## src/rtl/if_stage_pkg.sv

```systemverilog
// Shared types for the instruction-fetch stage: the IF->ID payload and the ID->IF branch record.
package if_stage_pkg;

  localparam logic [31:0] INSTR_BYTES = 32'd4;

  // Packed so instr lands in [63:32] and pc in [31:0].
  typedef struct packed {
    logic [31:0] instr;
    logic [31:0] pc;
  } fs_data_t;

  typedef struct packed {
    logic        taken;
    logic [31:0] target;
  } branch_data_t;

  function automatic logic [31:0] word_align(input logic [31:0] addr);
    return addr & ~32'h3;
  endfunction

endpackage

```

## src/rtl/if_stage_if.sv

```systemverilog
// Bundles the fetch stage's instruction-memory port, the IF->ID handshake and the branch record.
interface if_stage_if;
  import if_stage_pkg::*;

  logic         inst_req_valid;
  logic         inst_req_ready;
  logic [31:0]  inst_req_addr;
  logic         inst_resp_valid;
  logic [31:0]  inst_resp_data;
  logic         ds_allowin;
  logic         fs_to_ds_valid;
  fs_data_t     fs_data;
  branch_data_t branch_data;

  modport master (
    output inst_req_valid, inst_req_addr, fs_to_ds_valid, fs_data,
    input  inst_req_ready, inst_resp_valid, inst_resp_data, ds_allowin, branch_data
  );

  modport slave (
    input  inst_req_valid, inst_req_addr, fs_to_ds_valid, fs_data,
    output inst_req_ready, inst_resp_valid, inst_resp_data, ds_allowin, branch_data
  );

endinterface

```

## src/rtl/fs_fifo.sv

```systemverilog
// Synchronous FIFO with flush and occupancy count; flush takes priority over push and pop.
module fs_fifo #(
  parameter int unsigned WIDTH = 32,
  parameter int unsigned DEPTH = 2
) (
  input  logic                       clk,
  input  logic                       rst_n,
  input  logic                       flush,
  input  logic                       push,
  input  logic [WIDTH-1:0]           push_data,
  input  logic                       pop,
  output logic [WIDTH-1:0]           head,
  output logic [$clog2(DEPTH+1)-1:0] count,
  output logic                       empty,
  output logic                       full
);

  localparam int unsigned PtrW = (DEPTH > 1) ? $clog2(DEPTH) : 1;
  localparam int unsigned CntW = $clog2(DEPTH + 1);

  logic [WIDTH-1:0] mem_q [DEPTH];
  logic [PtrW-1:0]  rd_ptr_q, wr_ptr_q;
  logic [CntW-1:0]  count_q;
  logic             do_push, do_pop;

  function automatic logic [PtrW-1:0] next_ptr(input logic [PtrW-1:0] ptr);
    return (ptr == PtrW'(DEPTH - 1)) ? '0 : ptr + PtrW'(1);
  endfunction

  assign empty   = (count_q == '0);
  assign full    = (count_q == CntW'(DEPTH));
  assign count   = count_q;
  assign head    = mem_q[rd_ptr_q];
  assign do_push = push && !full;
  assign do_pop  = pop && !empty;

  always_ff @(posedge clk) begin
    if (!rst_n || flush) begin
      rd_ptr_q <= '0;
      wr_ptr_q <= '0;
      count_q  <= '0;
    end else begin
      if (do_push) begin
        mem_q[wr_ptr_q] <= push_data;
        wr_ptr_q        <= next_ptr(wr_ptr_q);
      end
      if (do_pop) begin
        rd_ptr_q <= next_ptr(rd_ptr_q);
      end
      count_q <= count_q + CntW'(do_push) - CntW'(do_pop);
    end
  end

endmodule

```

## src/rtl/if_stage.sv

```systemverilog
// Instruction-fetch stage: PC, credit-limited fetch requests, response tagging and redirect.
module if_stage
  import if_stage_pkg::*;
#(
  parameter logic [31:0] RESET_PC        = 32'h8000_0000,
  parameter int unsigned FIFO_DEPTH      = 2,
  parameter int unsigned MAX_OUTSTANDING = 2
) (
  input logic        clk,
  input logic        rst_n,
  if_stage_if.master bus
);

  localparam int unsigned InFlightW = $clog2(MAX_OUTSTANDING + 1);
  localparam int unsigned OutCntW   = $clog2(FIFO_DEPTH + 1);

  logic [31:0]          pc_q, pc_d;
  logic [InFlightW-1:0] in_flight_q, in_flight_d;
  logic [InFlightW-1:0] discard_q, discard_d;
  logic                 active_q;

  logic                 taken, credit, fire, resp_ok, out_push, out_pop;
  logic [31:0]          tag_head;
  logic [InFlightW-1:0] tag_count;
  logic                 tag_empty, tag_full;
  logic [63:0]          out_head;
  logic [OutCntW-1:0]   out_count;
  logic                 out_empty, out_full;
  fs_data_t             out_push_data;
  logic                 unused_tag;

  assign taken = bus.branch_data.taken;

  // Counting in-flight requests against free buffer slots guarantees every response a home.
  assign credit = active_q && !tag_full
               && (32'(in_flight_q) + 32'(out_count) < FIFO_DEPTH)
               && (32'(in_flight_q) < MAX_OUTSTANDING);

  assign bus.inst_req_valid = credit && !taken;
  assign bus.inst_req_addr  = pc_q;
  assign fire               = bus.inst_req_valid && bus.inst_req_ready;
  assign resp_ok            = bus.inst_resp_valid && (in_flight_q != '0);
  assign out_push           = resp_ok && (discard_q == '0) && !taken && !out_full;
  assign out_pop            = !out_empty && bus.ds_allowin;
  assign out_push_data      = '{instr: bus.inst_resp_data, pc: tag_head};
  assign bus.fs_to_ds_valid = !out_empty;
  assign bus.fs_data        = out_empty ? '0 : fs_data_t'(out_head);
  assign unused_tag         = ^{tag_count, tag_empty};

  always_comb begin
    pc_d = pc_q;
    if (taken) begin
      pc_d = word_align(bus.branch_data.target);
    end else if (fire) begin
      pc_d = pc_q + INSTR_BYTES;
    end

    in_flight_d = in_flight_q + InFlightW'(fire) - InFlightW'(resp_ok);

    discard_d = discard_q;
    if (resp_ok && (discard_q != '0)) begin
      discard_d = discard_q - InFlightW'(1);
    end
    // Everything still outstanding after a redirect belongs to the old path.
    if (taken) begin
      discard_d = in_flight_d;
    end
  end

  always_ff @(posedge clk) begin
    if (!rst_n) begin
      pc_q        <= RESET_PC;
      in_flight_q <= '0;
      discard_q   <= '0;
      active_q    <= 1'b0;
    end else begin
      pc_q        <= pc_d;
      in_flight_q <= in_flight_d;
      discard_q   <= discard_d;
      active_q    <= 1'b1;
    end
  end

  fs_fifo #(
    .WIDTH(32),
    .DEPTH(MAX_OUTSTANDING)
  ) u_tag_fifo (
    .clk      (clk),
    .rst_n    (rst_n),
    .flush    (1'b0),
    .push     (fire),
    .push_data(pc_q),
    .pop      (resp_ok),
    .head     (tag_head),
    .count    (tag_count),
    .empty    (tag_empty),
    .full     (tag_full)
  );

  fs_fifo #(
    .WIDTH($bits(fs_data_t)),
    .DEPTH(FIFO_DEPTH)
  ) u_out_fifo (
    .clk      (clk),
    .rst_n    (rst_n),
    .flush    (taken),
    .push     (out_push),
    .push_data(out_push_data),
    .pop      (out_pop),
    .head     (out_head),
    .count    (out_count),
    .empty    (out_empty),
    .full     (out_full)
  );

endmodule

```

## src/flat_wrapper.sv

```systemverilog
// flat-port wrapper written by rule: the top's interface ports become plain ports
module if_stage_flat import if_stage_pkg::*;
#(
  parameter logic [31:0] RESET_PC        = 32'h8000_0000,
  parameter int unsigned FIFO_DEPTH      = 2,
  parameter int unsigned MAX_OUTSTANDING = 2
)
  (clk, rst_n, bus_inst_req_valid, bus_inst_req_addr, bus_fs_to_ds_valid, bus_fs_data, bus_inst_req_ready, bus_inst_resp_valid, bus_inst_resp_data, bus_ds_allowin, bus_branch_data);
  if_stage_if bus_i ();
  input logic clk;
  input logic rst_n;
  output wire logic [$bits(bus_i.inst_req_valid)-1:0] bus_inst_req_valid;
  output wire logic [$bits(bus_i.inst_req_addr)-1:0] bus_inst_req_addr;
  output wire logic [$bits(bus_i.fs_to_ds_valid)-1:0] bus_fs_to_ds_valid;
  output wire logic [$bits(bus_i.fs_data)-1:0] bus_fs_data;
  input wire logic [$bits(bus_i.inst_req_ready)-1:0] bus_inst_req_ready;
  input wire logic [$bits(bus_i.inst_resp_valid)-1:0] bus_inst_resp_valid;
  input wire logic [$bits(bus_i.inst_resp_data)-1:0] bus_inst_resp_data;
  input wire logic [$bits(bus_i.ds_allowin)-1:0] bus_ds_allowin;
  input wire logic [$bits(bus_i.branch_data)-1:0] bus_branch_data;
  assign bus_inst_req_valid = bus_i.inst_req_valid;
  assign bus_inst_req_addr = bus_i.inst_req_addr;
  assign bus_fs_to_ds_valid = bus_i.fs_to_ds_valid;
  assign bus_fs_data = bus_i.fs_data;
  assign bus_i.inst_req_ready = bus_inst_req_ready;
  assign bus_i.inst_resp_valid = bus_inst_resp_valid;
  assign bus_i.inst_resp_data = bus_inst_resp_data;
  assign bus_i.ds_allowin = bus_ds_allowin;
  assign bus_i.branch_data = bus_branch_data;
  if_stage #(.RESET_PC(RESET_PC), .FIFO_DEPTH(FIFO_DEPTH), .MAX_OUTSTANDING(MAX_OUTSTANDING)) u_core (.clk(clk), .rst_n(rst_n), .bus(bus_i));
endmodule
```

## config.mk

```make
export PLATFORM = asap7
export DESIGN_NAME = if_stage_flat
export DESIGN_NICKNAME = d
export VERILOG_FILES = /design/src/rtl/if_stage_pkg.sv /design/src/rtl/if_stage_if.sv /design/src/rtl/fs_fifo.sv /design/src/rtl/if_stage.sv /design/src/flat_wrapper.sv
export SDC_FILE = /design/constraint.sdc
export NUM_CORES = 1
export LEC_CHECK = 0
export BUFFER_PORTS_ARGS = -buffer_cell BUFx2_ASAP7_75t_R
export CAP_MARGIN = 20
export CORE_UTILIZATION = 60
export CORNER = BC
export CTS_BUF_LIST = BUFx4_ASAP7_75t_R
export CTS_CLUSTER_SIZE = 12
export DETAILED_ROUTE_END_ITERATION = 16
export HOLD_SLACK_MARGIN = 6.0
export PLACE_DENSITY = 0.9
export SLEW_MARGIN = 20
export SYNTH_ARGS = -nofsm -noshare
export SYNTH_HDL_FRONTEND = slang
export SYNTH_SLANG_ARGS = --single-unit
```

## constraint.sdc

```tcl
# times in ps, capacitances in fF
create_clock -name clk -period 285 [get_ports clk]
set_input_delay 42.75 -clock clk [delete_from_list [all_inputs] [get_ports clk]]
set_output_delay 42.75 -clock clk [all_outputs]
set_load 1 [all_outputs]
```

==> metrics.yaml, run 1 <==
routing:
  vias: 11350
  via_per_inst: 6.926
  routedWlPerCell_um: 1.830
  drc: 0
  wl_m2_um: 1152
  dr.pass1.iters: 4
  routed_wl_um: 2997
  detail-route-antenna-nets: 0
  drtIter0Drc: 185
  m4_length_um: 335
  wl_m3_um: 1431
  highest_layer: "M5"
clock_tree:
  cts_root_buf: "BUFx4"
  clkTransAtPathRegs_ps: 13
  cts_buffer_depth: 3
  htreeDepth: 2
  clock-sinks: 229
  cts_tree: "done"
  numCtsBuffers: 39
  clk_latency_ps: 70
worst_setup_path:
  worstPathArrival_ps: 233
  required_ps: 242
  path_max_fanout: 43
  r2r_start: "u_core.in_flight_q[1]"
  rr_worst_depth: 6
  r2r_slack_ps: 26
  crit_type: "reg2out"
  cp-end-kind: "output port"
  r2r-end: "u_core.u_out_fifo.mem_q[1][35]"
  cp-start-kind: "flop"
floorplanning:
  die_width_um: 18.28
  dieArea_um2: 334.2
  die_h_um: 18.28
  fp-row-count: 60
  initial_core_util_pct: 60.41
  coreArea_um2: 263.3
  ios: 168
timing:
  rsz0062_at_grt: "false"
  clock_skew_ps: 6.152
  slew_violations: 0
  relSlewSlack_pct: 66.51
  finalSetupTns_ps: 0
  setup_viol: 0
  hold_viol_final: 0
  period_share_pct: 96.80
  fmax_mhz: 3625
  worstMarginPinSlew_ps: 107.2
  min_period_ps: 275.9
status:
  status: "complete, no violations"
final_layout:
  mostFrequentLayoutCell: "BUFx2"
  register_area_um2: 66.85
  area_growth_pct: 15.58
  fill_cells: 1211
  final_net_count: 1562
  drive_gt1_share_pct: 43.94
  final_cell_mix: "262 x BUFx2, 225 x DFFHQNx1, 193 x NAND2x1"
  num_antenna_cells: 0
  multi_input_area_um2: 77.67
global_routing:
  grt_overflow: 0
  first_global_vias: 10340
  grt_pass1_wl_um: 4846
  grt_max_degree: 58
  grtUsageTotal_pct: 10.49
logic_synthesis:
  syn_area_per_cell_um2: 0.1272
  synthTopCellsByArea: "DFFHQNx1 42%, NAND2x1 11%, OA21x2 9.6%"
  ys_seq_elements: 229
  yosys.area.top_type: "DFFHQNx1"
  yosysUniqueCellTypes: 38
  syn_inst: 1251
  synthesis.area_um2: 159.1
  synth_top_area_share_pct: 41.98
  ys_seq_area_share_pct: 41.98
  yosysWarnings: 1
power_and_ir_drop:
  p_sw_uw: 784.1
  pwr-share-seq_pct: 52.5
  power_frac_comb_pct: 17.6
  p_clk_share_pct: 29.9
  p_int_uw: 2305
  peakVddDrop_mv: 9.587
  swShare_pct: 25.38
  power_leakage_uw: 0.1198
  power_uw: 3089
  p_per_area_mw_per_mm2: 16800
placed_design:
  gp_congestion: 0.5230
  dpl.hpwl_um: 2024
  port-buffer-count: 161
worst_hold_path:
  hold_class: "in2reg"
  hp-start: "bus_inst_resp_valid"
  hold_depth: 4
  hold-path-endpoint: "u_core.in_flight_q[1]"
flow_run:
  maxCapViolCount: 0
[power by group through the flow]
stage / clock (uW) / sequential [uW] / combinational, uW
after floorplan: 0 / 1640 / 444
after global placement: 0 / 1660 / 499
after detailed placement: 0 / 1660 / 508
after CTS: 929 / 1620 / 541
after global routing: 969 / 1630 / 571
final: 925 / 1620 / 544
[stage by stage]
stage	area, um2	setup WS, ps	util [%]	cells	hold slack, ps
after global placement	169.8	35.42	64.48	1469	36.46
after CTS	183.7	3.447	69.76	1637	7.510
after floorplan	159.2	64.09	-	1254	33.55
final	183.9	9.127	69.82	1638	8.240
after global routing	183.9	1.866	69.82	1638	6.703
after detailed placement	169.8	33.08	64.48	1469	37.19
[how the worst max path moves through the flow]
stage	from	end	slack [ps]	cells after the start
after global routing	flop	bus_fs_data[29]	2	4
after CTS	u_core.u_out_fifo.count[0]	bus_fs_data[30]	3	4
after detailed placement	bus_inst_resp_valid	u_core.u_out_fifo.mem_q[1][34]	33	7
after global placement	bus_inst_resp_valid	u_core.u_out_fifo.mem_q[1][35]	35	7
after floorplan	u_core.bus.inst_req_addr[5]	u_core.bus.inst_req_addr[29]	64	6
final	flop	bus_fs_data[33]	9	3
[layer usage]
layer | vias to the layer above | global-route usage (%)
M3 | 673 | 20.84
M7 | - | 0
M5 | 0 | 2.025
M6 | 0 | 0
M4 | 112 | 3.032
M2 | 5933 | 25.34
M1 | 4627 | -
[logic make-up (layout without fill, tap and decap cells)]
logic type / count (synthesis) / count (layout) / synth area share, %
AO/OA/AOI/OAI: 375 / 375 / 25.38
AND/OR/NAND/NOR: 391 / 391 / 22.17
other: 1 / 4 / 0.02750
XOR/XNOR: 11 / 11 / 1.118
flip-flops: 229 / 229 / 41.98
buffers and inverters: 244 / 508 / 9.322
[registers in the layout, indices dropped and copies added (netlist names), 2 cells and up, named ones only]
name,flops
u_core.bus.inst_req_addr,30
u_core.discard_q,2
u_core.in_flight_q,2
u_core.u_out_fifo.count,2
u_core.u_out_fifo.mem_q,124
u_core.u_tag_fifo.count,2
u_core.u_tag_fifo.mem_q,60
[synthesized netlist by cell type]
cell / number
NOR2x1: 78
BUFx3: 7
AO22x1: 13
OR2x2: 8
BUFx2: 79
XNOR2x2: 9
INVx1: 142
BUFx6f: 8
BUFx12f: 1
AND5x2: 1
AND4x1: 9
NOR3x1: 1
XOR2x2: 1
AOI21x1: 32
OR3x1: 13
OR5x1: 7
NAND2x1: 194
OAI22x1: 1
OA21x2: 150
OAI21x1: 6
AO21x1: 74
OA22x2: 1
DFFHQNx1: 229
AND2x4: 1
TIELOx1: 1
AO211x2: 2
BUFx4f: 7
AND3x1: 7
XNOR2x1: 1
AO221x1: 2
AOI221x1: 1
AND5x1: 4
AND2x2: 50
OR4x1: 17
AOI211x1: 6
AND4x2: 1
AO32x1: 17
OA211x2: 70
[layout make-up]
| type | count | area share [%] |
|---|---|---|
| Clock buffer | 58 | 3.220 |
| Sequential cell | 229 | 36.36 |
| Inverter | 142 | 3.378 |
| Multi-Input combinational cell | 777 | 42.24 |
| Tap cell | 120 | 1.903 |
| Clock inverter | 9 | 0.3013 |
| Tie cell | 4 | 0.09516 |
| Timing Repair Buffer | 299 | 12.50 |
[critical path, stage by stage (launching register included)]
cell	delay, ps
DFFHQNx3	51
BUFx3	40
OA211x2	41
BUFx2	15
[repair_timing]
item,4_1_cts,5_1_grt
hold endpoints to repair,96,0
pin swaps,0,0
hold buffers,101,0
setup buffers,0,1
gates resized for setup,2,2
endpoints found under the setup margin,49,34
(Power assumes the default switching activity.)
==> run 2: changes to the inputs <==
- CORE_MARGIN: not set -> 2
- CORE_UTILIZATION: 60 -> 64
- PLACE_DENSITY: 0.9 -> 0.95
- clock period: 285 -> 356 ps (I/O delays scaled with it)
==> metrics.yaml, run 2 (same netlist as run 1, synthesis figures left out) <==
worst_hold_path:
  hold_class: "in2reg"
power_and_ir_drop:
  power_frac_comb_pct: 16.9  # -0.7 points
  swShare_pct: 25.31  # -0.070 points
  p_per_area_mw_per_mm2: 13750  # -18%
  p_int_uw: 1819  # -21%
  pwr-share-seq_pct: 53.5  # +1.0 points
  p_sw_uw: 616.5  # -21%
  peakVddDrop_mv: 5.141  # -46%
  p_clk_share_pct: 29.6  # -0.3 points
  power_leakage_uw: 0.1148  # -4.2%
clock_tree:
  clk_latency_ps: 69  # about the same
  clock-sinks: 229  # unchanged
  cts_buffer_depth: 3  # unchanged
  htreeDepth: 2  # unchanged
  cts_tree: "done"
  numCtsBuffers: 39  # unchanged
  clkTransAtPathRegs_ps: 14  # about the same
  cts_root_buf: "BUFx4"
  post-cts-setup-buffer-count: 0  # unchanged
floorplanning:
  dieArea_um2: 390.7  # +17%
  die_width_um: 19.77  # +8.1%
  ios: 168  # unchanged
  die_h_um: 19.77  # +8.1%
  coreArea_um2: 241.0  # -8.5%
  initial_core_util_pct: 66.00  # +5.6 points
  fp-row-count: 57  # -5.0%
timing:
  slew_violations: 0  # unchanged
  clock_skew_ps: 5.251  # -0.9014 ps
  fmax_mhz: 3153
  period_share_pct: 89.10
  setup_slack_ps: 38.80  # +29.67 ps
  finalSetupTns_ps: 0  # unchanged
  relSlewSlack_pct: 62.77  # -3.7 points
  worstMarginPinSlew_ps: 119.1  # +11.97 ps
  rsz0062_at_grt: "false"
  min_period_ps: 317.2
  hold_viol_final: 0  # unchanged
  setup_viol: 0  # unchanged
routing:
  dr.pass1.iters: 4  # unchanged
  via_per_inst: 7.233  # +4.4%
  detail-route-antenna-nets: 0  # unchanged
  routed_wl_um: 3121  # +4.1%
  vias: 11200  # -1.3%
  drtIter0Drc: 312  # +69%
  routedWlPerCell_um: 2.016  # +10%
  drc: 0  # unchanged
global_routing:
  grt_max_degree: 54  # -6.9%
  grt_overflow: 0  # unchanged
  grtUsageTotal_pct: 9.311  # -1.2 points
  grt_pass1_wl_um: 4932  # +1.8%
  first_global_vias: 10180  # -1.5%
placed_design:
  port-buffer-count: 161  # unchanged
  gp_congestion: 0.5500  # +5.2%
  place_ws_ps: 81.33  # +48.26 ps
  dpl.hpwl_um: 2201  # +8.8%
  placed_cell_area_um2: 168.5  # -0.77%
status:
  status: "complete, no violations"
worst_setup_path:
  cp-start-kind: "flop"
  cp-end-kind: "output port"
  required_ps: 303  # +60 ps
  crit_type: "reg2out"
  worstPathArrival_ps: 264  # +31 ps
  path_max_fanout: 42  # -2.3%
final_layout:
  final_cell_mix: "227 x DFFHQNx1, 197 x BUFx2, 194 x NAND2x1"
  final_area_um2: 177.2  # -3.6%
  num_antenna_cells: 0  # unchanged
  mostFrequentLayoutCell: "DFFHQNx1"
  largest_register_ffs: 124  # unchanged
  final_net_count: 1483  # -5.1%
  area_growth_pct: 11.40
  drive_gt1_share_pct: 40.45  # -3.5 points
  top_register: "u_core.u_out_fifo.mem_q"
flow_run:
  maxCapViolCount: 0  # unchanged
-- run 2: cell count changes in the layout (fill, tap and decap cells not counted), sizes merged --
cell  change
INV       -4
BUF      -80
-- run 2: what timing repair did --
| action | CTS | global route |
|---|---|---|
| hold buffers | 35 | 1 |
| resized for setup | 0 | 0 |
| hold endpoints to repair | 67 | 1 |
-- run 2: worst max-delay path: stages, from the launching register on --
cell      delay (ps)
DFFHQNx1          54
NAND2x1           43
BUFx6f            37
OA211x2           33
BUFx2             15
-- run 2: area by class of cell --
cell class	instances	area, um2
multi-input cells	777	77.61
fillers	1123	63.80
clock inverters	5	0.2916
well taps	114	3.324
flip-flops and latches	229	66.82
inverters	142	6.211
repair buffers	220	16.96
clock buffers	57	5.817
tie cells	4	0.1750
-- run 2: path summary, 6_finish.rpt --
kind / from / endpoint / slack [ps] / cells after the start
worst max-delay path: u_core.u_out_fifo.count[0] / bus_fs_data[5] / 39 / 4
worst min-delay path: bus_branch_data[20] / u_core.bus.inst_req_addr[20] / 10 / 3
worst max register to register: u_core.in_flight_q[0] / u_core.u_out_fifo.mem_q[1][39] / 95 / 6
worst min register to register: u_core.u_tag_fifo.mem_q[0][25] / u_core.u_tag_fifo.mem_q[0][25] / 37 / 1
-- run 2: per-layer routing --
layer / wire (um) / vias up / global-route usage (%)
M6: 0 / 0 / 0
M5: 101 / 0 / 1.974
M7: 0 / - / 0
M3: 1454 / 702 / 18.57
M4: 393 / 116 / 3.565
M1: - / 4464 / -
M2: 1173 / 5914 / 21.27
-- run 2: through the flow --
step | util (%) | hold WS, ps | total power (uW) | instances
after floorplan | - | 35.45 | 1672 | 1254
after global placement | 69.90 | 36.36 | 1721 | 1450
after detailed placement | 69.90 | 36.65 | 1734 | 1450
after CTS | 73.50 | 6.431 | 2439 | 1547
after global routing | 73.53 | 6.405 | 2499 | 1548
final | 73.53 | 9.673 | 2436 | 1548
-- run 2: power by group through the flow --
stage	Combinational [uW]	Clock [uW]	Sequential [uW]
after global placement	390	0	1330
after floorplan	355	0	1320
after detailed placement	399	0	1330
final	411	721	1300
after CTS	410	724	1300
after global routing	432	757	1310
==> run 3: changes to the inputs <==
==> constraint.sdc (replaced) <==
# times in ps, capacitances in fF
create_clock -name clk -period 356 [get_ports clk]
set_input_delay 53.4 -clock clk [delete_from_list [all_inputs] [get_ports clk]]
set_output_delay 53.4 -clock clk [all_outputs]
set_load 2 [all_outputs]
==> metrics.yaml, run 3 (same netlist as run 1, synthesis figures left out) <==
timing:
  setup_viol: 0  # unchanged
  slew_violations: 0  # unchanged
  period_share_pct: 88.07  # -1.0 points
  worstMarginPinSlew_ps: 130.5  # +11.38 ps
  rsz0062_at_grt: "false"
  clock_skew_ps: 4.356  # -0.8949 ps
  fmax_mhz: 3190  # +1.2%
  finalSetupTns_ps: 0  # unchanged
  setup_slack_ps: 42.48  # +3.685 ps
  relSlewSlack_pct: 59.21  # -3.6 points
  min_period_ps: 313.5  # -3.685 ps
  hold_viol_final: 0  # unchanged
clock_tree:
  post-cts-setup-buffer-count: 0  # unchanged
  htreeDepth: 2  # unchanged
  cts_root_buf: "BUFx4"
  cts_buffer_depth: 3  # unchanged
  postCtsResizedCells: 0  # unchanged
  cts_tree: "done"
  clock-sinks: 229  # unchanged
  clkTransAtPathRegs_ps: 14  # about the same
  numCtsBuffers: 38  # -2.6%
  ctsHoldBuffers: 35  # unchanged
  clk_latency_ps: 68  # about the same
power_and_ir_drop:
  power_leakage_uw: 0.1143  # -0.45%
  peakVddDrop_mv: 7.125  # +39%
  power_uw: 2433  # -0.11%
  p_per_area_mw_per_mm2: 13760  # about the same
final_layout:
  num_antenna_cells: 0  # unchanged
  fill_cells: 1100  # -2.0%
  final_area_um2: 176.8  # -0.21%
  mostFrequentLayoutCell: "DFFHQNx1"
  top_register: "u_core.u_out_fifo.mem_q"
  final_net_count: 1478  # -0.34%
  drive_gt1_share_pct: 40.20  # -0.25 points
  area_growth_pct: 11.17
  final_cell_mix: "227 x DFFHQNx1, 198 x BUFx2, 194 x NAND2x1"
  postLayoutCoreUtil_pct: 73.38  # -0.15 points
  largest_register_ffs: 124  # unchanged
floorplanning:
  ios: 168  # unchanged
  die_width_um: 19.77  # unchanged
  initial_core_util_pct: 66.00  # unchanged
  die_h_um: 19.77  # unchanged
  coreArea_um2: 241.0  # unchanged
  fp-row-count: 57  # unchanged
  dieArea_um2: 390.7  # unchanged
worst_setup_path:
  worstPathArrival_ps: 260  # -4 ps
  path_max_fanout: 39  # -7.1%
  required_ps: 303  # about the same
  cp-end-kind: "output port"
  cp-start-kind: "flop"
  crit_type: "reg2out"
global_routing:
  grt_max_degree: 86  # +59%
  grtUsageTotal_pct: 9.439  # +0.13 points
  grt_pass1_wl_um: 5010  # +1.6%
  grt_overflow: 0  # unchanged
  first_global_vias: 10540  # +3.5%
flow_run:
  maxCapViolCount: 0  # unchanged
placed_design:
  dpl.hpwl_um: 2189  # -0.56%
  placed_cell_area_um2: 168.2  # -0.19%
  gp_congestion: 0.5436  # -1.2%
  port-buffer-count: 161  # unchanged
  place_ws_ps: 68.70  # -12.63 ps
routing:
  detail-route-antenna-nets: 0  # unchanged
  dr.pass1.iters: 4  # unchanged
  drc: 0  # unchanged
  routedWlPerCell_um: 2.058  # +2.1%
  vias: 11260  # +0.61%
  via_per_inst: 7.305  # +1.0%
  routed_wl_um: 3174  # +1.7%
  drtIter0Drc: 332  # +6.4%
worst_hold_path:
  hold_class: "in2reg"
status:
  status: "complete, no violations"
-- run 3: cell count changes in the layout (fill, tap and decap cells not counted) --
cell and change:
BUFx24 +1, BUFx3 -2, BUFx6f -4, INVx2 -2, BUFx2 +1
-- run 3: path summary, 6_finish.rpt --
| check | startpoint | cells past startpoint | slack, ps | to |
|---|---|---|---|---|
| max reg2reg | u_core.in_flight_q[0] | 6 | 93 | u_core.u_out_fifo.mem_q[1][35] |
| min reg2reg | u_core.u_tag_fifo.mem_q[0][25] | 1 | 37 | u_core.u_tag_fifo.mem_q[0][25] |
| min | bus_branch_data[31] | 3 | 10 | u_core.bus.inst_req_addr[31] |
| max | flop | 4 | 42 | bus_fs_data[39] |
-- run 3: per-stage QoR --
stage,hold WS (ps),cells
after floorplan,35.45,1254
after global placement,36.34,1445
after detailed placement,36.86,1445
after CTS,7.263,1540
after global routing,6.751,1542
final,10.30,1542
-- run 3: cell type report --
class,instances,area (um2),share of cell area (%)
Clock buffer,57,5.817,3.290
Clock inverter,3,0.1750,0.09894
Sequential cell,229,66.82,37.79
Multi-Input combinational cell,777,77.61,43.89
Tie cell,4,0.1750,0.09894
Tap cell,114,3.324,1.880
Timing Repair Buffer,216,16.71,9.448
Inverter,142,6.211,3.512
-- run 3: layer usage --
| layer | part of all wire, % | global-route usage [%] | routed length (um) | vias up |
|---|---|---|---|---|
| M1 | - | - | - | 4453 |
| M6 | 0 | 0 | 0 | 0 |
| M2 | 37 | 21.26 | 1187 | 5990 |
| M7 | 0 | 0 | 0 | - |
| M4 | 12 | 3.625 | 388 | 114 |
| M3 | 47 | 19.08 | 1501 | 705 |
| M5 | 3.0 | 1.984 | 96 | 2 |
-- run 3: worst max-delay path, cell delays in order, from the launching register on --
cell and delay (ps):
DFFHQNx3 83, BUFx3 42, NAND2x1 10, OA211x2 29
BUFx2 17
-- run 3: power by group --
group	internal [uW]	switching, uW	total, uW
logic	246	170	417
clock network	380	333	713
registers	1190	112	1300
